===== config.mk =====
export PLATFORM = asap7
export DESIGN_NAME = led_trail_fader_flat
export DESIGN_NICKNAME = d
export VERILOG_FILES = /design/src/rtl/kitt_pkg.sv /design/src/rtl/led_trail_fader_if.sv /design/src/rtl/tick_gen.sv /design/src/rtl/led_trail_fader.sv /design/src/flat_wrapper.sv
export SDC_FILE = /design/constraint.sdc
export NUM_CORES = 1
export LEC_CHECK = 0
export ABC_AREA = 1
export BUFFER_PORTS_ARGS = -buffer_cell BUFx2_ASAP7_75t_R
export CORE_MARGIN = 1.2
export CORE_UTILIZATION = 36
export CORNER = BC
export CTS_CLUSTER_DIAMETER = 25
export DETAILED_ROUTE_END_ITERATION = 7
export HOLD_SLACK_MARGIN = 15.0
export PLACE_DENSITY = 0.65
export SYNTH_ARGS = -nofsm -noshare
export SYNTH_HDL_FRONTEND = slang
export SYNTH_SLANG_ARGS = --single-unit

===== constraint.sdc =====
# times in ps, capacitances in fF
create_clock -name CLK -period 190 [get_ports CLK]
set_clock_uncertainty 20 [all_clocks]
set_input_delay 19 -clock CLK [delete_from_list [all_inputs] [get_ports CLK]]
set_output_delay 19 -clock CLK [all_outputs]
set_load 5 [all_outputs]

===== src/rtl/kitt_pkg.sv =====
// Constants shared by the KITT scanner and the LED trail fader.
package kitt_pkg;
  localparam int N_LEDS      = 8;
  localparam int CLK_FREQ_HZ = 12_000_000;
  localparam int PWM_BITS    = 8;
endpackage


===== src/rtl/led_trail_fader_if.sv =====
// Scanner-pattern in / LED drive out bundle for the trail fader.
interface led_trail_fader_if;
  import kitt_pkg::*;

  logic              EN;
  logic [N_LEDS-1:0] LED_IN;
  logic [N_LEDS-1:0] LED_OUT;
  logic              DECAY_TICK;

  modport master (output EN, LED_IN, input LED_OUT, DECAY_TICK);
  modport slave  (input EN, LED_IN, output LED_OUT, DECAY_TICK);
endinterface


===== src/rtl/tick_gen.sv =====
// Enable-gated prescaler: counts 0..CYCLES-1 and flags the last count.
module tick_gen #(
  parameter int CYCLES = 4
) (
  input  logic CLK,
  input  logic RST,
  input  logic EN,
  output logic TICK
);
  localparam int W = (CYCLES > 1) ? $clog2(CYCLES) : 1;
  localparam logic [W-1:0] LAST = W'(CYCLES - 1);

  logic [W-1:0] count;

  // Masked during reset so no step can be reported while state is being cleared.
  assign TICK = EN && !RST && (count == LAST);

  always_ff @(posedge CLK) begin
    if (RST) begin
      count <= '0;
    end else if (EN) begin
      count <= (count == LAST) ? '0 : count + 1'b1;
    end
  end
endmodule


===== src/rtl/led_trail_fader.sv =====
// Per-LED brightness with halving decay and PWM output, producing a fading trail
// behind the one-hot scanner position.
module led_trail_fader #(
  parameter int CLK_FREQ     = kitt_pkg::CLK_FREQ_HZ,
  parameter int DECAY_MS     = 25,
  parameter int DECAY_CYCLES = (CLK_FREQ / 1000) * DECAY_MS,
  parameter int PWM_BITS     = kitt_pkg::PWM_BITS
) (
  input  logic CLK,
  input  logic RST,
  led_trail_fader_if.slave bus
);
  import kitt_pkg::*;

  logic [PWM_BITS-1:0]              pwm_cnt;
  logic [N_LEDS-1:0][PWM_BITS-1:0]  bri;
  logic [N_LEDS-1:0][PWM_BITS-1:0]  bri_nxt;
  logic [N_LEDS-1:0]                pwm_on;
  logic                             tick;

  tick_gen #(.CYCLES(DECAY_CYCLES)) u_tick_gen (
    .CLK  (CLK),
    .RST  (RST),
    .EN   (bus.EN),
    .TICK (tick)
  );

  assign bus.DECAY_TICK = tick;

  // Load beats decay when the scanner lands on an LED in a tick cycle.
  for (genvar i = 0; i < N_LEDS; i++) begin : g_led
    assign bri_nxt[i] = (bus.EN && bus.LED_IN[i]) ? {PWM_BITS{1'b1}}
                      : tick                      ? (bri[i] >> 1)
                      :                             bri[i];
    assign pwm_on[i]  = (pwm_cnt < bri[i]);
  end

  always_ff @(posedge CLK) begin
    if (RST) begin
      pwm_cnt     <= '0;
      bri         <= '0;
      bus.LED_OUT <= '0;
    end else begin
      bri         <= bri_nxt;
      bus.LED_OUT <= bus.EN ? pwm_on : '0;
      if (bus.EN) begin
        pwm_cnt <= pwm_cnt + 1'b1;
      end
    end
  end
endmodule


===== src/flat_wrapper.sv =====
// flat-port wrapper written by rule: the top's interface ports become plain ports
module led_trail_fader_flat import kitt_pkg::*;
#(
  parameter int CLK_FREQ     = kitt_pkg::CLK_FREQ_HZ,
  parameter int DECAY_MS     = 25,
  parameter int DECAY_CYCLES = (CLK_FREQ / 1000) * DECAY_MS,
  parameter int PWM_BITS     = kitt_pkg::PWM_BITS
)
  (CLK, RST, bus_EN, bus_LED_IN, bus_LED_OUT, bus_DECAY_TICK);
  led_trail_fader_if bus_i ();
  input  logic CLK;
  input  logic RST;
  input wire logic [$bits(bus_i.EN)-1:0] bus_EN;
  input wire logic [$bits(bus_i.LED_IN)-1:0] bus_LED_IN;
  output wire logic [$bits(bus_i.LED_OUT)-1:0] bus_LED_OUT;
  output wire logic [$bits(bus_i.DECAY_TICK)-1:0] bus_DECAY_TICK;
  assign bus_i.EN = bus_EN;
  assign bus_i.LED_IN = bus_LED_IN;
  assign bus_LED_OUT = bus_i.LED_OUT;
  assign bus_DECAY_TICK = bus_i.DECAY_TICK;
  led_trail_fader #(.CLK_FREQ(CLK_FREQ), .DECAY_MS(DECAY_MS), .DECAY_CYCLES(DECAY_CYCLES), .PWM_BITS(PWM_BITS)) u_core (.CLK(CLK), .RST(RST), .bus(bus_i));
endmodule

; ---- Word-level counts from Yosys, hierarchy flattened
; Index checks and enable logic that the tools add are counted.
[word_totals]
ff_bits = 99
input_bits = 11
out_inout_bits = 9
elab_cells = 60
[op_classes]
n_addsub = 2
magnitude_cmp = 8
n_eq_ne = 1
mux = 17
n_bitwise = 1
reduce_logical = 20
[ops]
columns = operator, count
row1 = $mux 8, 16
row2 = $lt 8x8->1, 8
row3 = $add 19x1->19 const B, 1
row4 = $eq 19x19->1 const B, 1
row5 = $mux 19, 1
row6 = $reduce_bool 2->1, 8
row7 = $logic_and 1x1->1, 10
row8 = $add 8x1->8 const B, 1
row9 = $reduce_or 2->1, 1
row10 = $logic_not 1->1, 1
row11 = $not 1->1, 1

; ---- Logic depth before layout (Yosys ltp)
; Gate-level depths: netlist of the first run.
[logic_depth]
ltp_word = 5
ltp_mapped = 10
depth_no_buf = 9

; ---- Hierarchy
; A second synthesis of the first run with hierarchy kept.
[hier_totals]
hier_cells = 719
hier_area_um2 = 88.063
[modules_own_cells]
columns = mod, n_inst, cells_per_inst, area_each_um2, seq_area_each_um2
row1 = led_trail_fader, 1, 550, 68.395, 23.328
row2 = tick_gen, 1, 169, 19.668, 5.540

; ---- Least setup slack after synthesis of the first run
; Ideal clock, no wire load.
[synth_path]
path_type = flip-flop to output port
startpoint = register u_core.u_tick_gen.count[8]
endpoint = output port bus_DECAY_TICK
t_arrival_ps = 181.9
required_ps = 151.0
slack_ps = -30.9
stages_incl_launch_ff = 8
n_path_buf = 1
path_cell_list = DFFHQNx1 NOR2x1 AND2x4 NAND2x2 NOR2x2 NAND3x2 BUFx12f INVx1
[synth_between]
elab_chain_cells = 2
[synth_lines]
columns = item, line_no
row1 = from (decl), tick_gen.sv:13  ; logic [W-1:0] count;
row2 = from (signal assigned), tick_gen.sv:22  ; count <= (count == LAST) ? '0 : count + 1'b1;
row3 = $eq 19x19->1, tick_gen.sv:16  ; assign TICK = EN && !RST && (count == LAST);
row4 = $logic_and 1x1->1, tick_gen.sv:16
row5 = to (decl), flat_wrapper.sv:16  ; output wire logic [$bits(bus_i.DECAY_TICK)-1:0] bus_DECAY_TICK;
; Every way passes these cells.

; ---- Final worst setup path of the first run
[layout_path]
startpoint = register u_core.u_tick_gen.count[18]
endpoint = output port bus_DECAY_TICK
; Same word-level chain as after synthesis.

==> results of run 1 <==
flip-flops by register name, summed over array words and instances (netlist names):
name / flops
u_core.bri: 64
u_core.u_tick_gen.count: 19
u_core.bus.LED_OUT: 8
u_core.pwm_cnt: 8
critical path, cell delays in order (launching register included):
cell and delay, ps:
DFFHQNx1 45, INVx2 8, NAND2x1 9, NOR2x1 14, NAND2x2 11, NOR2x2 11, NAND3x2 12, BUFx6f 15
INVx2 5, BUFx6f 13
final timing paths:
kind,startpoint,end,slack (ps),cells after the start
worst min-delay path,RST,u_core.u_tick_gen.count[2]$_SDFFE_PP0P_,12,5
worst max register to register,u_core.u_tick_gen.count[18]$_SDFFE_PP0P_,u_core.bri[18]$_SDFFE_PP0P_,-35,12
worst max-delay path,u_core.u_tick_gen.count[18]$_SDFFE_PP0P_,bus_DECAY_TICK,-44,9
worst min register to register,u_core.bri[40]$_SDFFE_PP0P_,u_core.bri[40]$_SDFFE_PP0P_,29,3
cell families (layout without fill, tap and decap cells):
family | after synthesis | in the layout | share of synthesized area, %
and+or+nand+nor | 346 | 346 | 35.4
AOI/OAI and AO/OA | 164 | 164 | 19.5
buffers and inverters | 142 | 300 | 9.73
DFF | 99 | 99 | 30.0
adders and majority gates | 18 | 18 | 2.46
xor gates and xnor gates | 17 | 17 | 2.85
power groups by stage:
stage / registers [mW] / logic [mW] / clock network (mW)
global route: 0.861 / 0.396 / 0.637
CTS: 0.858 / 0.373 / 0.618
floorplan: 0.885 / 0.295 / 0
detailed placement: 0.889 / 0.343 / 0
global placement: 0.889 / 0.342 / 0
finish: 0.858 / 0.378 / 0.614
placed cells by master (no fill, tap or decap), types with 27 or more instances in the layout:
| cell type | count |
|---|---|
| BUFx6f | 28 |
| INVx1 | 98 |
| OAI21x1 | 37 |
| BUFx3 | 78 |
| NAND2x2 | 57 |
| AO21x1 | 27 |
| NOR2x1 | 88 |
| DFFHQNx1 | 97 |
| NAND2x1 | 117 |
| BUFx2 | 60 |
| AOI21x1 | 61 |
routing by layer:
metal	vias to the layer above	track usage, %
M2	3572	14.6
M4	19	1.68
M6	0	0
M5	0	1.03
M1	2777	-
M3	199	13.8
M7	-	0
layout make-up:
cell class	instances	area share (%)
clock buffer	14	1.89
tap	118	2.88
clock inverter	2	0.330
multi-input combinational	545	51.6
timing repair buffer	177	15.0
inverter	107	4.14
sequential	99	24.2
timing repair:
item,CTS,global route
pin swaps,9,18
hold buffers,42,0
setup buffers,10,18
resized for setup,23,41
hold endpoints to repair,97,0
cloned,0,1
setup endpoints to repair,72,76
per-stage QoR:
stage                     hold slack (ps)  worst slack [ps]  util [%]  instance area, µm²
final                                11.8             -44.0      46.1                 119
after global routing                 15.8             -55.1      46.1                 119
after CTS                            15.4             -46.2      44.7                 116
after detailed placement             19.3             -20.8      41.6                 108
after global placement               19.3             -19.6      41.6                 108
after floorplan                      4.57             -26.9         -                98.0
==> run metrics, run 1 <==
TritonCTS buffer count 9; Initial Util 37.1%; total track usage 6.44%; Synth top area share 30.0%; Mapped Area 96.1 µm²; height of the chip 18.7 µm; Combinational Power Share 20.4%; LEAKAGE 89.0 nW; RSZ-0062 raised after global routing true; Setup crit start kind flip-flop; switching part of the total 29.1%; max_slew headroom 39.2%; Area Overhead vs Synth 24.3%; core area 259 µm²; largest net degree at the start of global routing 54; # diodes 0; status finished, violations left; DPL Wire Length 1280 µm; CP Max Fanout 2; routed wl M4 93 µm; CTS tree done; Post-synth ARST share 0%; top post-synthesis cells by area DFFHQNx1, NAND2x1, NOR2x1, AOI21x1, INVx1; final hold violations 0; Vias 6567; Std-Cell Rows 59; Post-Syn Instances 786; CTS H-tree lvls 3; vias in the first global route 6279; HP Class in -> reg; syn_nets 797; die width 18.7 µm; gr ovfl total 0; routed len/inst 1.68 µm; worst slew pin tran 194 ps; Worst Path Arrival 195 ps; Top Layer Used M5; CTS Sinks 99; final non-filler cell total 1062; Setup WS post-layout -44.0 ps; failing checks negative setup slack; crit end category output pin; Layout Nets 950; critical path class reg -> out; WL M2 720 µm; part of the power in registers 46.4%; final max-slew violation count 0; #FFs+latches synth 99; top post-synthesis cells by count NAND2x1, INVx1, DFFHQNx1; Pwr Total 1.85 mW; drt pass-1 iters 2; clock root cell BUFx4; Via density 6.18; Switching Power 538 µW; routed wire length 1790 µm; crit path time final 234 ps; share of layout cells above drive strength 1 37.5%; sequential area share after synthesis 30.0%; DP Cell Count 980; Syn. warnings 1; largest area contributor in the netlist DFFHQNx1; number of port buffers 19; fill cell count 1264; crit share post-route 123%; clk slew on worst S/H paths 23 ps; later-pin clock latency in the skew report 50 ps; Max Root-Sink Buffers 2; Max Fclk 4270 MHz; M3 WL 949 µm; Primary FF master, synth DFFHQNx1; setup TNS -1664 ps; Max Cap Violations 0; peak supply drop 0.00753 V; Yosys cell types 36; Finish-stage setup viols 70; post-synthesis area per instance 0.122 µm²; dominant cell by count in the synthesized netlist NAND2x1; Int Power 1.31 mW; first-pass GRT wire length 2930 µm; Antenna Nets Post-Route 0; Worst Path Required 151 ps; Iteration-0 DRC Markers 92; footprint of the multi-input gates 61.6 µm²; GPL Wtd Cong 0.525; die area 351 µm²; clock share of power 33.2%; Pwr Density 15500 nW/µm²; flip-flop and latch area 28.9 µm²; num ports 20; DRC 0
No activity file was read; power rests on OpenSTA's default activity.
==> run 2: changes to the inputs <==
--- a/config.mk
+++ b/config.mk
@@ -14,6 +14,7 @@
 export DETAILED_ROUTE_END_ITERATION = 7
 export HOLD_SLACK_MARGIN = 15.0
 export PLACE_DENSITY = 0.65
+export REMOVE_ABC_BUFFERS = 1
 export SYNTH_ARGS = -nofsm -noshare
 export SYNTH_HDL_FRONTEND = slang
 export SYNTH_SLANG_ARGS = --single-unit
==> run metrics, run 2 (synthesis results as in run 1) <==
status finished, violations left (unchanged); failing checks negative setup slack (unchanged); largest register by flop count u_core.bri (unchanged); M4 Usage GRT 1.69% (was 1.68%); Std-Cell Rows 59 (unchanged); drt pass-1 iters 5 (was 2); Initial Util 37.1% (unchanged); FF-to-FF End u_core.bri[2]$_SDFFE_PP0P_ (was u_core.bri[18]$_SDFFE_PP0P_); Top Family by Delay on Critical Path simple AND/OR/NAND/NOR gates (unchanged); Setup WS post-layout -49.4 ps (was -44.0 ps); share of layout cells above drive strength 1 34.7% (was 37.5%); critical path class reg -> out (unchanged); Iteration-0 DRC Markers 107 (was 92); largest registers ranked by flip-flop count u_core.bri (64), u_core.u_tick_gen.count (19) (unchanged); RSZ-0062 raised after global routing true (unchanged); crit share post-route 126% (was 123%); CP dominant cell by count BUFx6f; DP Cell Count 971 (was 980); max_slew headroom 71.0% (was 39.2%); GRT busiest layer M2 (unchanged); clock root cell BUFx4 (unchanged); vias in the first global route 6052 (was 6279); Antenna Nets Post-Route 0 (unchanged); Worst Path Required 151 ps (about the same); crit end category output pin (unchanged); worst slew pin tran 92.8 ps (was 194 ps); Slowest-stage cell, CP DFFHQNx1 (unchanged); commonest non-fill, non-tap cell in the layout NAND2x1 (unchanged); gr ovfl total 0 (unchanged); CP Buf/Inv Count 3 (was 4); Finish-stage setup viols 72 (was 70); GPL Wtd Cong 0.530 (was 0.525); crit path time final 239 ps (was 234 ps); TritonCTS buffer count 9 (unchanged); final core utilization 45.2% (was 46.1%); cell count of the worst reg-to-reg path 11 (was 12); largest net degree at the start of global routing 47 (was 54); first-pass GRT wire length 2890 µm (was 2930 µm); CTS Sinks 99 (unchanged); Largest register FFs 64 (unchanged); DPL Wire Length 1270 µm (was 1280 µm); setup TNS -1938 ps (was -1664 ps); die area 351 µm² (unchanged); peak supply drop 0.00796 V (was 0.00753 V); CTS tree done (unchanged); routed len/inst 1.71 µm (was 1.68 µm); worst slack at placement -19.0 ps (was -20.8 ps); # diodes 0 (unchanged); Max Root-Sink Buffers 2 (unchanged); height of the chip 18.7 µm (unchanged); M2 Use GR 15.3% (was 14.6%); final instance area 117 µm² (was 119 µm²); clk slew on worst S/H paths 24 ps (was 23 ps); total track usage 6.37% (was 6.44%); commonest non-fill, non-tap cells in the layout NAND2x1, DFFHQNx1, INVx1 (was NAND2x1, INVx1, DFFHQNx1); final max-slew violation count 0 (unchanged); Via density 6.21 (was 6.18); Worst Path Arrival 200 ps (was 195 ps); Area Overhead vs Synth 21.8% (was 24.3%); die width 18.7 µm (unchanged); Max Cap Violations 0 (unchanged); Max Fclk 4180 MHz (was 4270 MHz); final non-filler cell total 1058 (was 1062); final hold violations 0 (unchanged); HP Class in -> reg (unchanged); CTS H-tree lvls 3 (unchanged); routed wire length 1800 µm (was 1790 µm); Post-DP Area 105 µm² (was 108 µm²); later-pin clock latency in the skew report 52 ps (was 50 ps); Pwr Density 15400 nW/µm² (was 15500 nW/µm²); DRC 0 (unchanged); hold path cells 6 (was 5); core area 259 µm² (unchanged); max incr delay on CP 48 ps (was 45 ps); Vias 6573 (was 6567); worst hold path endpoint u_core.bus.LED_OUT[0]$_SDFF_PP0_ (was u_core.u_tick_gen.count[2]$_SDFFE_PP0P_); number of port buffers 19 (unchanged); CP Max Fanout 3 (was 2); LEAKAGE 84.2 nW (was 89.0 nW); hold path startpoint RST (unchanged); crit path cell chain NAND2x1 -> NOR2x1 -> NAND2x2 -> NOR2x2 -> NAND3x2 -> BUFx6f -> INVx3 -> BUFx6f (was INVx2 -> NAND2x1 -> NOR2x1 -> NAND2x2 -> NOR2x2 -> NAND3x2 -> BUFx6f -> INVx2 -> BUFx6f); num ports 20 (unchanged); R2R setup slack -41 ps (was -35 ps); Reg-to-Reg Start u_core.u_tick_gen.count[17]$_SDFFE_PP0P_ (was u_core.u_tick_gen.count[18]$_SDFFE_PP0P_); Layout Nets 946 (was 950); grt M3 use 12.8% (was 13.8%); Setup crit start kind flip-flop (unchanged)
[run 2: repair_timing]
| action | in CTS | in global routing |
|---|---|---|
| gates resized for setup | 11 | 57 |
| hold endpoints to repair | 99 | 0 |
| setup buffers | 13 | 15 |
| cloned | 0 | 3 |
| setup endpoints to repair | 72 | 76 |
| hold buffers | 43 | 0 |
| pin swaps | 10 | 45 |
[run 2: cell type report]
type | count | area (µm²)
timing repair buffer | 173 | 17.0
multi-input combinational | 545 | 60.3
sequential | 99 | 28.9
tap | 118 | 3.44
fill | 1317 | 142
inverter | 107 | 4.96
clock inverter | 4 | 0.642
clock buffer | 12 | 1.82
[run 2: worst max path at each step]
stage                                  end  slack, ps                                startpoint  depth (start not counted)
3_3_place_gp   u_core.bri[25]$_SDFFE_PP0P_        -18   u_core.u_tick_gen.count[0]$_SDFFE_PP0P_                          7
5_1_grt                     bus_DECAY_TICK        -59  u_core.u_tick_gen.count[17]$_SDFFE_PP0P_                          8
4_1_cts                     bus_DECAY_TICK        -53  u_core.u_tick_gen.count[18]$_SDFFE_PP0P_                          9
2_1_floorplan               bus_DECAY_TICK       -107   u_core.u_tick_gen.count[3]$_SDFFE_PP0P_                          5
6_report                    bus_DECAY_TICK        -49  u_core.u_tick_gen.count[17]$_SDFFE_PP0P_                          8
3_5_place_dp   u_core.bri[25]$_SDFFE_PP0P_        -19   u_core.u_tick_gen.count[0]$_SDFFE_PP0P_                          7
[run 2: worst register-to-register path, stage by stage (launching register included)]
cell and delay, ps:
DFFHQNx1 48, NAND2x1 16, NOR2x1 13, NAND2x2 13, NOR2x2 12, NAND3x2 15, BUFx3 17, BUFx6f 15
BUFx6f 16, BUFx12f 14, NAND2x1 13, AOI21x1 9
[run 2: power breakdown]
group	internal, mW	switching (mW)
registers	0.826	0.0324
clock network	0.274	0.301
logic	0.162	0.208
[run 2: layer usage]
metal / vias to the layer above / wire length (µm)
M1: 2770 / -
M7: - / 0
M3: 188 / 920
M5: 0 / 19
M4: 22 / 104
M6: 0 / 0
M2: 3593 / 759
[run 2: stage by stage]
step                      hold WS [ps]  total power [mW]
after CTS                         16.1              1.80
after global placement            17.3              1.22
after detailed placement          17.8              1.22
after global routing              17.6              1.85
final                             18.3              1.80
after floorplan                  -6.27              1.15
==> run 3: changes to the inputs <==
--- a/config.mk
+++ b/config.mk
@@ -7,14 +7,13 @@
 export LEC_CHECK = 0
 export ABC_AREA = 1
 export BUFFER_PORTS_ARGS = -buffer_cell BUFx2_ASAP7_75t_R
-export CORE_MARGIN = 1.2
+export CORE_MARGIN = 2.5
 export CORE_UTILIZATION = 36
 export CORNER = BC
 export CTS_CLUSTER_DIAMETER = 25
 export DETAILED_ROUTE_END_ITERATION = 7
 export HOLD_SLACK_MARGIN = 15.0
 export PLACE_DENSITY = 0.65
-export REMOVE_ABC_BUFFERS = 1
 export SYNTH_ARGS = -nofsm -noshare
 export SYNTH_HDL_FRONTEND = slang
 export SYNTH_SLANG_ARGS = --single-unit
==> run metrics, run 3 (synthesis results as in run 1) <==
status finished, violations left (unchanged); failing checks negative setup slack (unchanged); num ports 20 (unchanged); RSZ-0062 raised after global routing true (unchanged); Max Fclk 4230 MHz (was 4180 MHz); clk slew on worst S/H paths 24 ps (about the same); crit end category output pin (unchanged); largest register by flop count u_core.bri (unchanged); critical path class reg -> out (unchanged); peak supply drop 0.00772 V (was 0.00796 V); crit path time final 236 ps (was 239 ps); LEAKAGE 85.9 nW (was 84.2 nW); first-pass GRT wire length 2930 µm (was 2890 µm); later-pin clock latency in the skew report 51 ps (was 52 ps); cell count of the worst reg-to-reg path 12 (was 11); CTS H-tree lvls 3 (unchanged); Setup crit start kind flip-flop (unchanged); Initial Util 37.1% (unchanged); number of port buffers 19 (unchanged); crit share post-route 124% (was 126%); commonest non-fill, non-tap cell in the layout NAND2x1 (unchanged); final core utilization 45.1% (was 45.2%); Iteration-0 DRC Markers 95 (was 107); HP Class in -> reg (unchanged); drt pass-1 iters 3 (was 5); Finish-stage setup viols 71 (was 72); height of the chip 21.3 µm (was 18.7 µm); Antenna Nets Post-Route 0 (unchanged); routed len/inst 1.71 µm (about the same); TritonCTS buffer count 9 (unchanged); Worst Path Required 151 ps (about the same); crit path cell chain INVx2 -> NAND2x1 -> NOR2x1 -> NAND2x2 -> NOR2x2 -> NAND3x2 -> BUFx6f -> INVx3 -> BUFx6f (was NAND2x1 -> NOR2x1 -> NAND2x2 -> NOR2x2 -> NAND3x2 -> BUFx6f -> INVx3 -> BUFx6f); max incr delay on CP 45 ps (was 48 ps); die width 21.3 µm (was 18.7 µm); GPL Wtd Cong 0.531 (was 0.530); CTS tree done (unchanged); core area 259 µm² (unchanged); final hold violations 0 (unchanged); # diodes 0 (unchanged); total track usage 4.86% (was 6.37%); DPL Wire Length 1310 µm (was 1270 µm); hold path cells 7 (was 6); final non-filler cell total 1063 (was 1058); max_slew headroom 62.9% (was 71.0%); CP dominant cell by count BUFx6f (unchanged); Vias 6597 (was 6573); setup TNS -1902 ps (was -1938 ps); Max Cap Violations 0 (unchanged); fill cell count 1329 (was 1317); Pwr Density 14600 nW/µm² (was 15400 nW/µm²); Layout Nets 951 (was 946); CP Max Fanout 3 (unchanged); Setup WS post-layout -46.5 ps (was -49.4 ps); final max-slew violation count 0 (unchanged); vias in the first global route 6204 (was 6052); die area 455 µm² (was 351 µm²); worst slew pin tran 119 ps (was 92.8 ps); DP Cell Count 980 (was 971); M2 Use GR 10.8% (was 15.3%); commonest non-fill, non-tap cells in the layout NAND2x1, INVx1, DFFHQNx1 (was NAND2x1, DFFHQNx1, INVx1); GRT busiest layer M2 (unchanged); worst slack at placement -19.2 ps (was -19.0 ps); Via density 6.21 (about the same); Area Overhead vs Synth 21.6% (was 21.8%); Std-Cell Rows 59 (unchanged); clock root cell BUFx4 (unchanged); routed wire length 1810 µm (was 1800 µm); largest registers ranked by flip-flop count u_core.bri (64), u_core.u_tick_gen.count (19) (unchanged); Largest register FFs 64 (unchanged); DRC 0 (unchanged); largest net degree at the start of global routing 54 (was 47); Slowest-stage cell, CP DFFHQNx1 (unchanged); M4 Usage GRT 1.08% (was 1.69%); Max Root-Sink Buffers 2 (unchanged); Worst Path Arrival 197 ps (was 200 ps); share of layout cells above drive strength 1 35.4% (was 34.7%); CTS Sinks 99 (unchanged); grt M3 use 10.6% (was 12.8%); gr ovfl total 0 (unchanged)
## run 3: metrics by stage
step / instance area [µm²] / power (mW) / hold WS (ps)
after floorplan: 98.0 / 1.18 / 4.57
after global placement: 108 / 1.23 / 19.9
after detailed placement: 108 / 1.24 / 19.2
after CTS: 114 / 1.71 / 15.6
after global routing: 117 / 1.75 / 17.3
final: 117 / 1.71 / 17.7
## run 3: worst paths after layout
check,start,endpoint,slack (ps)
setup / recovery,u_core.u_tick_gen.count[18]$_SDFFE_PP0P_,bus_DECAY_TICK,-46
hold / removal,bus_EN,u_core.bus.LED_OUT[1]$_SDFF_PP0_,18
setup reg to reg,u_core.u_tick_gen.count[18]$_SDFFE_PP0P_,u_core.bri[22]$_SDFFE_PP0P_,-39
hold reg to reg,u_core.bri[40]$_SDFFE_PP0P_,u_core.bri[40]$_SDFFE_PP0P_,29
## run 3: power breakdown
part	internal (mW)	total [mW]	leakage (nW)	switching, mW
Combinational	0.163	0.371	68.2	0.208
Clock	0.158	0.476	1.34	0.318
Sequential	0.826	0.858	16.3	0.0318
## run 3: routing by layer
metal,up-vias,routed length (µm)
M5,0,25
M6,0,0
M4,21,82
M2,3625,756
M7,-,0
M1,2784,-
M3,167,949
## run 3: layout make-up
class	instances	area (µm²)	share of cell area [%]
multi-input cells	545	60.0	51.4
flip-flops and latches	99	28.9	24.7
repair buffers	178	17.6	15.1
inverters	107	4.94	4.23
well taps	118	3.44	2.94
clock buffers	10	1.04	0.886
clock inverters	6	0.889	0.761
## run 3: worst max-delay path, delay by kind of cell (launching register included)
family | cells | cell delay [ps]
DFF | 1 | 44
and+or+nand+nor | 5 | 57
buffers and inverters | 4 | 43
## run 3: what timing repair did
item	in CTS	in global routing
resized for setup	8	26
hold buffers	43	0
setup buffers	7	18
endpoints found under the setup margin	66	75
gates cloned	0	1
pin swaps	6	16
hold endpoints to repair	97	0
